<file path="config.mk">
export PLATFORM = asap7
export DESIGN_NAME = alu_sequencer
export DESIGN_NICKNAME = d
export VERILOG_FILES = /design/src/rtl/alu_sequencer.sv
export SDC_FILE = /design/constraint.sdc
export NUM_CORES = 1
export LEC_CHECK = 0
export BUFFER_PORTS_ARGS = -buffer_cell BUFx4_ASAP7_75t_R
export CAP_MARGIN = 5
export CORE_MARGIN = 1.2
export CORE_UTILIZATION = 57
export CORNER = TC
export CTS_BUF_LIST = BUFx8_ASAP7_75t_R
export CTS_CLUSTER_DIAMETER = 40
export CTS_CLUSTER_SIZE = 10
export DETAILED_ROUTE_END_ITERATION = 12
export HOLD_SLACK_MARGIN = 12.0
export PLACE_DENSITY = 0.83
export REMOVE_ABC_BUFFERS = 1
export SYNTH_ARGS = -nofsm -noshare
export SYNTH_HDL_FRONTEND = slang
export SYNTH_SLANG_ARGS = --single-unit
export TNS_END_PERCENT = 1
</file>
<file path="constraint.sdc">
# times in ps, capacitances in fF
create_clock -name Clk -period 760 [get_ports Clk]
set_clock_uncertainty 15 [all_clocks]
set_input_delay 76 -clock Clk [delete_from_list [all_inputs] [get_ports Clk]]
set_output_delay 76 -clock Clk [all_outputs]
set_load 5 [all_outputs]
</file>
<file path="src/rtl/alu_sequencer.sv">
// Multi-precision sequencer: runs one WORDS*N-bit operation through an N-bit ALU,
// least-significant word first. Optional macro ALU_SEQ_ABORT_EN enables Abort.
module alu_sequencer #(
    parameter int N        = 8,
    parameter int WORDS    = 4,
    parameter int FlagBits = 4
) (
    input  logic                  Clk,
    input  logic                  Reset,
    input  logic                  Start,
    input  logic [1:0]            OpSel,
    input  logic                  CarryIn,
    input  logic                  Abort,
    input  logic [N*WORDS-1:0]    OpA,
    input  logic [N*WORDS-1:0]    OpB,
    output logic                  Busy,
    output logic                  Done,
    output logic [N*WORDS-1:0]    Result,
    output logic [FlagBits-1:0]   Flags,
    output logic [N-1:0]          AluA,
    output logic [N-1:0]          AluB,
    output logic [3:0]            AluFuncOp,
    output logic [FlagBits-1:0]   AluIFlags,
    output logic                  AluOE,
    input  logic [N-1:0]          AluY,
    input  logic [FlagBits-1:0]   AluOFlags
);

    localparam int W  = N * WORDS;
    localparam int IW = (WORDS > 1) ? $clog2(WORDS) : 1;

    typedef enum logic [1:0] {
        IDLE  = 2'd0,
        ISSUE = 2'd1,
        DONE  = 2'd2
    } state_t;

    state_t          state_r;
    logic [W-1:0]    opa_r;
    logic [W-1:0]    opb_r;
    logic [W-1:0]    work_r;
    logic [1:0]      opsel_r;
    logic [IW-1:0]   idx_r;
    logic            zacc_r;
    logic            abort_s;

    // ALU op code for a word; subtraction borrows through Subc on upper words
    function automatic logic [3:0] op_code(input logic [1:0] sel, input logic first);
        logic [3:0] code;
        case (sel)
            2'b00:   code = 4'b0000;
            2'b01:   code = first ? 4'b0001 : 4'b0010;
            2'b10:   code = 4'b0011;
            2'b11:   code = 4'b0110;
            default: code = 4'b0000;
        endcase
        return code;
    endfunction

    // Incoming flag vector; only the carry position is ever non-zero
    function automatic logic [FlagBits-1:0] in_flags(input logic [1:0] sel, input logic first,
                                                     input logic cin, input logic chain);
        logic c;
        case (sel)
            2'b00:   c = first ? cin : chain;
            2'b01:   c = first ? 1'b0 : chain;
            default: c = 1'b0;
        endcase
        return {{(FlagBits-2){1'b0}}, c, 1'b0};
    endfunction

`ifdef ALU_SEQ_ABORT_EN
    assign abort_s = Abort;
`else
    // Port stays on the interface but has no effect in this build
    assign abort_s = Abort & 1'b0;
`endif

    // Sequencer state, operand shifters, result assembly and registered ALU drive
    always_ff @(posedge Clk or posedge Reset) begin
        if (Reset) begin
            state_r   <= IDLE;
            opa_r     <= '0;
            opb_r     <= '0;
            work_r    <= '0;
            opsel_r   <= 2'b00;
            idx_r     <= '0;
            zacc_r    <= 1'b1;
            Busy      <= 1'b0;
            Done      <= 1'b0;
            Result    <= '0;
            Flags     <= '0;
            AluA      <= '0;
            AluB      <= '0;
            AluFuncOp <= 4'b0000;
            AluIFlags <= '0;
            AluOE     <= 1'b1;
        end else begin
            case (state_r)
                IDLE: begin
                    Done <= 1'b0;
                    if (Start) begin
                        opa_r     <= OpA >> N;
                        opb_r     <= OpB >> N;
                        opsel_r   <= OpSel;
                        AluA      <= OpA[N-1:0];
                        AluB      <= OpB[N-1:0];
                        AluFuncOp <= op_code(OpSel, 1'b1);
                        AluIFlags <= in_flags(OpSel, 1'b1, CarryIn, 1'b0);
                        idx_r     <= '0;
                        zacc_r    <= 1'b1;
                        Busy      <= 1'b1;
                        AluOE     <= 1'b0;
                        state_r   <= ISSUE;
                    end
                end
                ISSUE: begin
                    if (abort_s) begin
                        idx_r   <= '0;
                        Busy    <= 1'b0;
                        AluOE   <= 1'b1;
                        state_r <= IDLE;
                    end else begin
                        work_r <= {AluY, work_r[W-1:N]};
                        zacc_r <= zacc_r & AluOFlags[0];
                        if (idx_r != IW'(WORDS - 1)) begin
                            idx_r     <= idx_r + IW'(1);
                            AluA      <= opa_r[N-1:0];
                            AluB      <= opb_r[N-1:0];
                            opa_r     <= opa_r >> N;
                            opb_r     <= opb_r >> N;
                            AluFuncOp <= op_code(opsel_r, 1'b0);
                            AluIFlags <= in_flags(opsel_r, 1'b0, 1'b0, AluOFlags[1]);
                        end else begin
                            // Last word goes straight into Result so Done coincides with it
                            Result  <= {AluY, work_r[W-1:N]};
                            Flags   <= {AluOFlags[FlagBits-1:1], zacc_r & AluOFlags[0]};
                            idx_r   <= '0;
                            Done    <= 1'b1;
                            Busy    <= 1'b0;
                            AluOE   <= 1'b1;
                            state_r <= DONE;
                        end
                    end
                end
                DONE: begin
                    Done    <= 1'b0;
                    state_r <= IDLE;
                end
                default: begin
                    Done    <= 1'b0;
                    Busy    <= 1'b0;
                    AluOE   <= 1'b1;
                    state_r <= IDLE;
                end
            endcase
        end
    end

endmodule

</file>
---- Yosys cells after proc, flatten, opt, wreduce, memory -nomap -nowiden ----
Index checks and enable logic that the tools add are counted.
operators by class
  add/sub/neg operators ................... 1
  equality and inequality tests ........... 12
  muxes and demuxes ....................... 36
  bitwise logic cells ..................... 3
  reduce and logical (&&, ||, !) cells .... 11
operators with widths
  kind                                           count
  two-way mux 32 bit                             4
  one-hot mux 32 bit (2 select lines)            2
  two-way mux 8 bit                              4
  one-hot mux 4 bit (4 select lines)             2
  one-hot mux 8 bit (2 select lines)             2
  two-way mux 4 bit                              4
  one-hot mux 4 bit (2 select lines)             2
  == test 2 bit, second input constant           5
  two-way mux 2 bit                              4
  inequality test 2 bit, second input constant   4
  one-hot mux 2 bit (2 select lines)             2
  AND reduction 2 bit                            4
  two-way mux 1 bit                              7
  == test 2 x 1 -> 1 bit, second input constant  3
  logical NOT 2 bit                              3
  one-hot mux 1 bit (3 select lines)             2
  AND reduction 3 bit                            2
  adder 2 x 1 -> 2 bit, second input constant    1
  NOT 1 bit                                      2
  one-hot mux 1 bit (2 select lines)             1
  nonzero test 2 bit                             1
  OR reduction 2 bit                             1
  AND 1 bit                                      1
word-level totals
  bits in registers ....................... 166
  input bits .............................. 83
  output and inout bits ................... 63
  logic and storage cells ................. 79

---- Logic depth before layout (Yosys ltp) ----
Gate-level depths: netlist of the first run.
  depth after elaboration ................. 5
  gate-level depth with buffers ........... 7
  mapped depth without buffers ............ 5

---- Least setup slack after synthesis of the first run ----
Ideal clock, no wire load.
  path type ............................... flip-flop to flip-flop
  start ................................... register idx_r[0]
  end ..................................... register Flags[0]
  setup time .............................. 26.9 ps
  data arrival time ....................... 238.4 ps
  data required time ...................... 718.1 ps
  path slack .............................. 479.7 ps
  cell stages (with the launch flop) ...... 7
  path buffers ............................ 2
  period minus slack after synthesis ...... 280.3 ps
  cell sequence ........................... DFFASRHQNx1 OR2x2 OR3x1 BUFx3 BUFx3 OR3x1 OAI21x1
between the ends
  longest elaborated chain between the ends .. 3
RTL lines
  item                           line  RTL
  from (decl)                    43    logic [IW-1:0] idx_r;
  from (signal assigned)         127   idx_r <= idx_r + IW'(1);
  inequality test 2 bit          126   if (idx_r != IW'(WORDS - 1)) begin
  NOT 1 bit (no line)            -
  AND reduction 2 bit (no line)  -
  to (signal assigned)           137   Flags <= {AluOFlags[FlagBits-1:1], zacc_r & AluOFlags[0]};
  to (decl)                      19    output logic [FlagBits-1:0] Flags,
Every way passes these cells.
A chain may end at the register's enable or synchronous reset.

---- Worst setup path in the final report of the first run ----
  start ................................... register state_r[0]
  end ..................................... register opb_r[1]
between the ends
  longest elaborated chain between the ends .. 3
  elaborated cells on any way between the ends .. 7
  classes of those cells .................. eq/ne: 3; mux: 1; reduce/logical: 3
RTL lines
  item                                                                   line  RTL
  from (decl)                                                            38    state_t state_r;
  from (signal assigned)                                                 82    state_r <= IDLE;
  from (signal assigned)                                                 114   state_r <= ISSUE;
  from (signal assigned)                                                 122   state_r <= IDLE;
  == test 2 x 1 -> 1 bit or logical NOT 2 bit (tied branches)            99    case (state_r)
  inequality test 2 bit (no line) or nonzero test 2 bit (tied branches)  -
  AND reduction 3 bit (no line)                                          -
  to (signal assigned)                                                   104   opb_r <= OpB >> N;
  to (signal assigned)                                                   131   opb_r <= opb_r >> N;
  to (decl)                                                              40    logic [W-1:0] opb_r;
Several ways; a longest one is shown, not always the timed one.

==> results of run 1 <==
[power groups by stage]
stage | Sequential, W | Combinational [W] | Clock, W
finish | 0.000453 | 0.000644 | 0.000168
global route | 0.000459 | 0.000674 | 0.000177
CTS | 0.000453 | 0.000646 | 0.000170
detailed placement | 0.000458 | 0.000644 | 0
global placement | 0.000454 | 0.000633 | 0
floorplan | 0.000454 | 0.000495 | 0
[cell families after synthesis]
kind of cell | count (synthesis) | share of synthesized area, %
other cells | 2 | 0.0909
xor+xnor | 1 | 0.167
flops | 138 | 54.3
buf+inv | 186 | 10.4
simple gates | 126 | 11.6
compound gates | 194 | 23.4
[worst paths after layout]
check | startpoint | to | slack, ps | cells past startpoint
min in group asynchronous | Reset | Flags[1] | 27 | 2
min reg2reg | opb_r[4] | opb_r[4] | 42 | 1
max in group asynchronous | Reset | Flags[2] | 519 | 3
max reg2reg | state_r[0] | opb_r[1] | 214 | 4
min | OpB[26] | opb_r[18] | 24 | 2
max | state_r[0] | opb_r[1] | 214 | 4
[flip-flops by register name, indices dropped and copies added, names as in the netlist, 3 cells and up]
register   count
AluA           8
AluB           8
AluFuncOp      3
Flags          4
Result        32
opa_r         24
opb_r         24
work_r        24
[metrics by stage]
stage | hold slack (ps) | std cells
2_1_floorplan | 39.8 | 737
3_3_place_gp | 41.7 | 976
3_5_place_dp | 42.7 | 976
4_1_cts | 24.4 | 1008
5_1_grt | 20.9 | 1008
6_report | 24.2 | 1008
[worst max-delay path: stages (launching register included)]
cell and delay, ps:
DFFASRHQNx1 156, INVx1 131, AND2x2 108, OA211x2 68, AOI21x1 15
[cell type report]
| class | instances | area, sq um | area share (%) |
|---|---|---|---|
| Multi-Input combinational cell | 321 | 33.8 | 28.2 |
| Clock buffer | 18 | 3.15 | 2.62 |
| Tie cell | 142 | 6.21 | 5.17 |
| Clock inverter | 14 | 0.991 | 0.826 |
| Sequential cell | 138 | 52.3 | 43.6 |
| Timing Repair Buffer | 145 | 14.7 | 12.3 |
| Inverter | 136 | 6.09 | 5.08 |
| Tap cell | 94 | 2.74 | 2.28 |
[per-layer routing]
layer	vias up	track usage [%]	wire [microns]
M7	-	0	0
M6	0	0	0
M5	0	3.90	97
M4	103	3.26	201
M3	504	19.9	956
M2	3756	23.2	697
M1	2476	-	-
[cells in the final DEF, fill, tap and decap left out, types with 5 or more instances in the layout]
master       instances
AND2x2              25
AND3x1              17
AO21x1               5
AO22x1              16
AOI21x1             90
BUFx3                5
BUFx4              140
BUFx8               18
DFFASRHQNx1        138
INVx1              134
INVx3                6
NAND2x1             15
OA211x2             52
OA21x2              24
OR2x2               12
OR3x1               52
TIEHIx1            138
==> run_results.csv, run 1 <==
group,metric,value,unit
outcome,status,"complete, no violations",
synth,synth_warnings,1,
grt,track_usage,10.2,%
power,p_per_area,10500,mW/mm^2
detailed_routing,drc,0,
grt,grt_max_degree,81,
synth,synthCells,647,
clock_tree,holdBufCountCts,0,
power,p_sw_share,40.4,%
placement,hpwlAfterDp,1.32,mm
timing,finalCritPeriodShare,71.9,%
power,peakVddDrop,0.00359,V
synth,ys_ff_latch,138,
floorplanning,dieArea,237,sq um
synth,synth_cell_types,29,
grt,grt_pass1_vias,6406,
floorplanning,row_count,47,
floorplanning,die_h,15.4,microns
grt,grt_pass1_wl,3.24,mm
synth,syn_area_per_cell,0.149,sq um
placement,routabilityCongestion,0.576,
timing,period_minus_slack,546,ps
synth,synthArstFlopShare,100,%
critical_path,worstPathArrival,569,ps
final_layout,fin_nets,984,
clock_tree,clkTransAtPathRegs,16,ps
critical_path,critPathLaunchType,"register",
power,p_int,0.000754,W
placement,placed_area,116,sq um
detailed_routing,vias_per_cell,6.78,
synth,yosysTopAreaCell,"DFFASRHQNx1",
power,pwr-share-seq,35.8,%
clock_tree,clock_latency,63,ps
final_layout,antenna_cells,0,
placement,dp_slack,237,ps
critical_path,path_class,"reg -> reg",
synth,ys_top_cells_by_count,"DFFASRHQNx1 (138), INVx1 (133), AOI21x1 (90), OA211x2 (52), OR3x1 (52)",
floorplanning,core,164,sq um
floorplanning,ioPinCount,146,
synth,synthTopCellsByArea,"DFFASRHQNx1 (54%), AOI21x1 (11%), OA211x2 (6.3%)",
timing,worst-slew-pin-transition,276,ps
clock_tree,cts_buffers,17,
clock_tree,cts_tree,"done",
clock_tree,cts_htree_levels,4,
final_layout,area_growth,24.7,%
power,p_leak,77.9,nW
detailed_routing,ant_nets,0,
power,clkPwrFrac,13.3,%
timing,final.setup.tns,0,ps
synth,ys_seq_area_share,54.3,%
detailed_routing,drtPass1Iterations,4,
detailed_routing,vias,6839,
placement,port_buffers,140,
timing,hold_violations,0,
synth,synth.most_common_cell,"DFFASRHQNx1",
synth,synth_area,96.3,sq um
final_layout,final_core_util,73.3,%
power,finalPower,0.00127,W
min_path,hp-class,"in -> reg",
synth,yosysTopAreaCellShare,54.3,%
timing,final_max_slew_viol_count,0,
power,power.switching,0.000511,W
critical_path,critical_path_required,782,ps
timing,fmax,1830,MHz
floorplanning,die_w,15.4,microns
clock_tree,cts_sinks,138,
detailed_routing,drt_iter0_markers,213,
critical_path,worstSetupEndpointType,"register",
final_layout,nFillCells,826,
final_layout,final_cell_area,120,sq um
critical_path,cp_max_fo,52,
clock_tree,postCtsSetupRepairBufs,0,
timing,slew_headroom,13.7,%
timing,setup_ws,214,ps
timing,rsz0062_at_grt,"no",
grt,overflow,0,
clock_tree,root_buffer,"BUFx8",
detailed_routing,wl_per_cell,1.94,microns
job,cap_violations,0,
synth,ys.flop_type,"DFFASRHQNx1",
timing,finalSetupViolCount,0,
clock_tree,cts_buffer_depth,2,
power,pwr-share-comb,50.9,%
clock_tree,cts_repair_resize_count,0,
detailed_routing,drt_wl_total,1.95,mm
final_layout,drive_gt1_share,32.2,%
floorplanning,start_util,58.8,%
No activity file was read; power rests on OpenSTA's default activity.
==> inputs of run 2 (changes only) <==
--- a/config.mk
+++ b/config.mk
@@ -5,17 +5,18 @@
 export SDC_FILE = /design/constraint.sdc
 export NUM_CORES = 1
 export LEC_CHECK = 0
+export ABC_AREA = 1
 export BUFFER_PORTS_ARGS = -buffer_cell BUFx4_ASAP7_75t_R
 export CAP_MARGIN = 5
 export CORE_MARGIN = 1.2
-export CORE_UTILIZATION = 57
+export CORE_UTILIZATION = 53
 export CORNER = TC
 export CTS_BUF_LIST = BUFx8_ASAP7_75t_R
 export CTS_CLUSTER_DIAMETER = 40
 export CTS_CLUSTER_SIZE = 10
 export DETAILED_ROUTE_END_ITERATION = 12
 export HOLD_SLACK_MARGIN = 12.0
-export PLACE_DENSITY = 0.83
+export PLACE_DENSITY = 0.8
 export REMOVE_ABC_BUFFERS = 1
 export SYNTH_ARGS = -nofsm -noshare
 export SYNTH_HDL_FRONTEND = slang
==> constraint.sdc (replaced) <==
# times in ps, capacitances in fF
create_clock -name Clk -period 500 [get_ports Clk]
set_clock_uncertainty 15 [all_clocks]
set_input_delay 50 -clock Clk [delete_from_list [all_inputs] [get_ports Clk]]
set_output_delay 50 -clock Clk [all_outputs]
set_load 5 [all_outputs]
==> run 2 against run 1 <==
Compared with the run above:
- the flow now finishes with violations (slew limit)
- first-iteration DRC count shrank 46%
- synthesized area increased by 7.4%
- worst setup slack got worse by 170 ps
- critical endpoint is now AluA[2]
- highest routed layer unchanged
- critical path type unchanged
- die area increased by 13%
==> run_results.csv, run 2 <==
group,metric,value,unit
outcome,status,"finished, violations left",
outcome,violations,"slew limit",
final_layout,fin_nets,1114,
clock_tree,cts_tree,"done",
critical_path,reg2reg_depth,6,
power,peakVddDrop,0.00714,V
critical_path,path_class,"reg -> reg",
grt,grt_pass1_wl,3.25,mm
synth,synth_warnings,1,
timing,slew_headroom,-43.2,%
final_layout,nFillCells,990,
synth,ys_seq_area_share,50.6,%
synth,synthTopCellsByArea,"DFFASRHQNx1 (51%), OAI21x1 (13%), NAND3x1 (8.2%)",
synth,synth_area,103,sq um
final_layout,multi_input_area,42.1,sq um
min_path,hp-class,"in -> reg",
detailed_routing,vias_per_cell,6.14,
timing,final_max_slew_viol_count,85,
power,p_int,0.00110,W
final_layout,area_growth,29.6,%
power,pwr-share-comb,55.4,%
final_layout,antenna_cells,0,
critical_path,worstSetupEndpointType,"register",
detailed_routing,drc,0,
floorplanning,dieArea,268,sq um
clock_tree,cts_buffer_depth,2,
power,p_sw_share,46.2,%
detailed_routing,vias,7027,
clock_tree,cts_htree_levels,4,
grt,track_usage,9.37,%
synth,synthArstFlopShare,100,%
synth,synthCells,695,
placement,port_buffers,140,
synth,yosysTopAreaCellShare,50.6,%
min_path,min_to,"idx_r[0]",
critical_path,critical_path_required,522,ps
placement,placed_area,124,sq um
min_path,hold_path_startpoint,"Start",
power,p_per_area,15300,mW/mm^2
synth,ys_top_cells_by_count,"DFFASRHQNx1 (138), OAI21x1 (118), INVx1 (110), NAND2x1 (77), AO21x1 (65)",
final_layout,final_cell_area,134,sq um
timing,period_minus_slack,452,ps
power,clkPwrFrac,12.8,%
critical_path,ff2ff_setup_slack,48,ps
grt,grt_max_degree,115,
power,p_leak,85.9,nW
clock_tree,holdBufCountCts,76,
power,finalPower,0.00205,W
floorplanning,ioPinCount,146,
synth,ys_ff_latch,138,
grt,overflow,0,
synth,syn_area_per_cell,0.149,sq um
timing,fmax,2210,MHz
critical_path,r2r-end,"AluA[2]",
timing,worst-slew-pin-transition,458,ps
critical_path,cp_max_fo,114,
synth,synth_cell_types,21,
critical_path,rr_startpoint,"state_r[1]",
synth,yosysTopAreaCell,"DFFASRHQNx1",
timing,whs,16.1,ps
timing,finalCritPeriodShare,90.5,%
floorplanning,row_count,51,
clock_tree,cts_repair_resize_count,0,
final_layout,final_core_util,70.1,%
clock_tree,root_buffer,"BUFx8",
grt,grt_pass1_vias,6763,
timing,hold_violations,0,
timing,rsz0062_at_grt,"no",
detailed_routing,drtPass1Iterations,4,
final_layout,final_common_cell,"BUFx4",
clock_tree,clkTransAtPathRegs,17,ps
clock_tree,postCtsSetupRepairBufs,0,
timing,setup_ws,47.6,ps
final_layout,top_register,"Result",
final_layout,final_cell_mix,"BUFx4 (140), DFFASRHQNx1 (138), TIEHIx1 (138), OAI21x1 (118), INVx1 (109)",
floorplanning,die_h,16.4,microns
floorplanning,die_w,16.4,microns
detailed_routing,ant_nets,0,
critical_path,worstPathArrival,474,ps
final_layout,regArea,52.3,sq um
placement,dp_slack,128,ps
clock_tree,clock_latency,62,ps
final_layout,drive_gt1_share,25.5,%
final_layout,largest_reg_flops,32,
critical_path,critPathLaunchType,"register",
placement,hpwlAfterDp,1.29,mm
job,cap_violations,0,
placement,routabilityCongestion,0.545,
power,pwr-share-seq,31.8,%
floorplanning,core,191,sq um
timing,finalSetupViolCount,0,
detailed_routing,drt_wl_total,1.98,mm
synth,ys.flop_type,"DFFASRHQNx1",
synth,synth.most_common_cell,"DFFASRHQNx1",
min_path,whs_path_depth,4,
detailed_routing,drt_iter0_markers,116,
detailed_routing,wl_per_cell,1.73,microns
clock_tree,cts_sinks,138,
clock_tree,cts_buffers,17,
floorplanning,start_util,54.1,%
power,power.switching,0.000947,W
## run 2: cell types whose count changed after synthesis, moves of 53 or more
cell	before	now
NAND2x1	15	77
NAND3x1	0	53
AOI21x1	90	5
OAI21x1	2	118
AO21x1	5	65
NOR2x1	1	59
## run 2: layout make-up
class	instances	area share, %
Clock inverter	14	1.20
Tap cell	102	2.22
Sequential cell	138	39.0
Tie cell	142	4.63
Clock buffer	17	2.22
Inverter	112	3.73
Multi-Input combinational cell	394	31.4
Timing Repair Buffer	226	15.6
## run 2: metal layers
layer	track usage, %	wire length [microns]
M7	0	0
M6	0	0
M5	3.27	101
M4	2.71	164
M3	19.4	1020
M2	20.5	694
## run 2: logic make-up (layout without fill, tap and decap cells)
group,Yosys count,after routing,synth area share [%]
and+or+nand+nor,204,204,21.1
other,2,142,0.0846
buffers and inverters,161,369,8.63
AOI/OAI and AO/OA,190,190,19.6
DFF,138,138,50.6
## run 2: power groups by stage
stage          sequential [W]  clock [W]  combinational, W
2_1_floorplan        0.000651          0          0.000950
3_3_place_gp         0.000656          0           0.00110
3_5_place_dp         0.000659          0           0.00111
4_1_cts              0.000652   0.000265           0.00113
5_1_grt              0.000660   0.000275           0.00118
6_report             0.000651   0.000262           0.00114
## run 2: through the flow
step,setup TNS [ps],cells
2_1_floorplan,-51939,786
3_3_place_gp,0,1037
3_5_place_dp,0,1037
4_1_cts,0,1144
5_1_grt,0,1145
6_report,0,1145
## run 2: how the worst max path moves through the flow
stage / depth (start not counted) / end / slack [ps] / from
after global placement: 5 / opa_r[21] / 132 / state_r[1]
final: 6 / AluA[2] / 48 / state_r[1]
after global routing: 6 / opb_r[11] / 104 / state_r[1]
after detailed placement: 5 / opa_r[18] / 128 / state_r[1]
after floorplan: 6 / AluA[0] / -602 / state_r[1]
after CTS: 5 / opa_r[21] / 120 / state_r[1]
## run 2: worst max-delay path: stages, from the launching register on
cell and delay (ps):
DFFASRHQNx1 84, INVx2 20, NOR2x2 18, BUFx6f 38
NAND2x1 70, OAI21x1 22, OAI21x1 21
==> inputs of run 3 (changes only) <==
--- a/config.mk
+++ b/config.mk
@@ -8,7 +8,7 @@
 export ABC_AREA = 1
 export BUFFER_PORTS_ARGS = -buffer_cell BUFx4_ASAP7_75t_R
 export CAP_MARGIN = 5
-export CORE_MARGIN = 1.2
+export CORE_MARGIN = 3
 export CORE_UTILIZATION = 53
 export CORNER = TC
 export CTS_BUF_LIST = BUFx8_ASAP7_75t_R
@@ -16,6 +16,7 @@
 export CTS_CLUSTER_SIZE = 10
 export DETAILED_ROUTE_END_ITERATION = 12
 export HOLD_SLACK_MARGIN = 12.0
+export MAX_ROUTING_LAYER = M5
 export PLACE_DENSITY = 0.8
 export REMOVE_ABC_BUFFERS = 1
 export SYNTH_ARGS = -nofsm -noshare
==> run 3 against run 2 <==
Compared with the run above:
- the run still ends with slew limit unresolved
- total power is 0.51% higher
- non-clock buffer count did not move
- critical path type unchanged
- worst hold slack improved by 0.059 ps
- utilization grew 1.3 points
==> run_results.csv, run 3 (synthesized netlist as in run 2, its figures left out) <==
group,metric,value,unit
outcome,status,"finished, violations left",
outcome,violations,"slew limit",
critical_path,critPathLaunchType,"register",
grt,use_m4,2.88,%
critical_path,path_cells,"INVx2 -> NOR2x2 -> BUFx10 -> NAND2x1 -> OAI21x1 -> OAI21x1",
power,pwr-share-seq,31.6,%
detailed_routing,drtPass1Iterations,4,
placement,hpwlAfterDp,1.50,mm
floorplanning,core,188,sq um
floorplanning,dieArea,399,sq um
detailed_routing,drt_wl_total,2.17,mm
critical_path,path_class,"reg -> reg",
grt,top_usage_layer,"M2",
clock_tree,cts_tree,"done",
final_layout,largest_reg_flops,32,
critical_path,worstSetupEndpointType,"register",
placement,dp_slack,133,ps
critical_path,worstPathArrival,428,ps
detailed_routing,vias,6907,
critical_path,ff2ff_setup_slack,94,ps
grt,use_m3,12.9,%
final_layout,top_register,"Result",
clock_tree,postCtsSetupRepairBufs,0,
detailed_routing,vias_per_cell,6.04,
final_layout,area_growth,29.9,%
grt,track_usage,8.55,%
timing,period_minus_slack,406,ps
power,pwr-share-comb,55.1,%
clock_tree,cts_buffer_depth,2,
critical_path,cpMaxStageDelayCell,"DFFASRHQNx1",
final_layout,drive_gt1_share,25.5,%
timing,hold_violations,0,
detailed_routing,wl_per_cell,1.90,microns
placement,routabilityCongestion,0.555,
critical_path,cpMostUsedCell,"OAI21x1",
timing,final_max_slew_viol_count,25,
power,clkPwrFrac,13.3,%
final_layout,final_cell_mix,"BUFx4 (140), DFFASRHQNx1 (138), TIEHIx1 (138), OAI21x1 (118), INVx1 (110)",
detailed_routing,drc,0,
final_layout,final_core_util,71.4,%
critical_path,slowest_delay,83,ps
clock_tree,clock_latency,63,ps
floorplanning,ioPinCount,146,
grt,grt_max_degree,147,
floorplanning,die_h,20.0,microns
power,power.switching,0.000955,W
final_layout,final_common_cell,"BUFx4",
timing,rsz0062_at_grt,"no",
floorplanning,start_util,55.0,%
clock_tree,cts_htree_levels,4,
final_layout,fin_nets,1114,
power,finalPower,0.00206,W
timing,slew_headroom,-4.85,%
job,cap_violations,0,
power,p_leak,86.4,nW
grt,grt_pass1_wl,3.43,mm
detailed_routing,ant_nets,0,
power,peakVddDrop,0.00721,V
timing,fmax,2460,MHz
timing,worst-slew-pin-transition,336,ps
timing,finalSetupViolCount,0,
timing,setup_ws,93.9,ps
grt,m2_usage,13.6,%
floorplanning,die_w,20.0,microns
clock_tree,root_buffer,"BUFx8",
final_layout,antenna_cells,0,
grt,overflow,0,
clock_tree,cts_sinks,138,
clock_tree,cts_repair_resize_count,0,
clock_tree,cts_buffers,17,
power,p_int,0.00110,W
floorplanning,row_count,50,
detailed_routing,drt_iter0_markers,210,
grt,grt_pass1_vias,6523,
timing,finalCritPeriodShare,81.2,%
power,p_per_area,15300,mW/mm^2
critical_path,cp_max_fo,146,
power,p_sw_share,46.4,%
critical_path,critical_path_required,522,ps
clock_tree,clkTransAtPathRegs,18,ps
min_path,hp-class,"in -> reg",
placement,port_buffers,140,
run 3: cell types whose count changed in the layout (fill, tap and decap cells not counted), sizes merged:
cell / previous run / this run
INV: 124 / 125
run 3: power groups by stage:
stage	sequential (W)	combinational (W)	clock, W
2_1_floorplan	0.000651	0.000950	0
3_3_place_gp	0.000656	0.00111	0
3_5_place_dp	0.000660	0.00112	0
4_1_cts	0.000652	0.00113	0.000278
5_1_grt	0.000659	0.00119	0.000287
6_report	0.000651	0.00113	0.000274
run 3: per-stage QoR:
step / hold WS (ps) / TNS [ps] / cell area (sq um) / instances
final: 16.2 / 0 / 134 / 1144
after global routing: 12.8 / 0 / 134 / 1144
after CTS: 13.5 / 0 / 134 / 1142
after detailed placement: 42.0 / 0 / 124 / 1033
after global placement: 42.0 / 0 / 124 / 1033
after floorplan: 39.8 / -51939 / 106 / 786
run 3: layout make-up:
type,instances,area [sq um]
clock buffers,17,2.97
clock inverters,15,1.88
fillers,951,53.8
inverters,112,5.00
multi-input cells,394,42.1
flip-flops and latches,138,52.3
well taps,100,2.92
tie cells,142,6.21
repair buffers,226,21.0
run 3: worst paths after layout:
path,start,endpoint,cells after the start
setup / recovery,state_r[1],AluA[1],6
hold / removal,OpB[30],opb_r[22],4
setup reg to reg,state_r[1],AluA[1],6
hold reg to reg,zacc_r,zacc_r,1
max in group asynchronous,Reset,work_r[22],4
min in group asynchronous,Reset,opa_r[0],3
run 3: timing repair:
| item | CTS | global route |
|---|---|---|
| endpoints found under the hold margin | 84 | 18 |
| hold buffers | 77 | 2 |
| setup endpoints to repair | 0 | 0 |
run 3: worst max-delay path, delay by kind of cell (launching register included):
kind | cells | cell delay (ps)
flops | 1 | 83
compound gates | 2 | 42
simple gates | 2 | 75
buf+inv | 2 | 66
run 3: routing by layer:
| metal | vias up | routed length (microns) |
|---|---|---|
| M1 | 2717 | - |
| M2 | 3757 | 778 |
| M3 | 329 | 1060 |
| M4 | 104 | 201 |
| M5 | 0 | 128 |
| M6 | 0 | 0 |
| M7 | - | 0 |
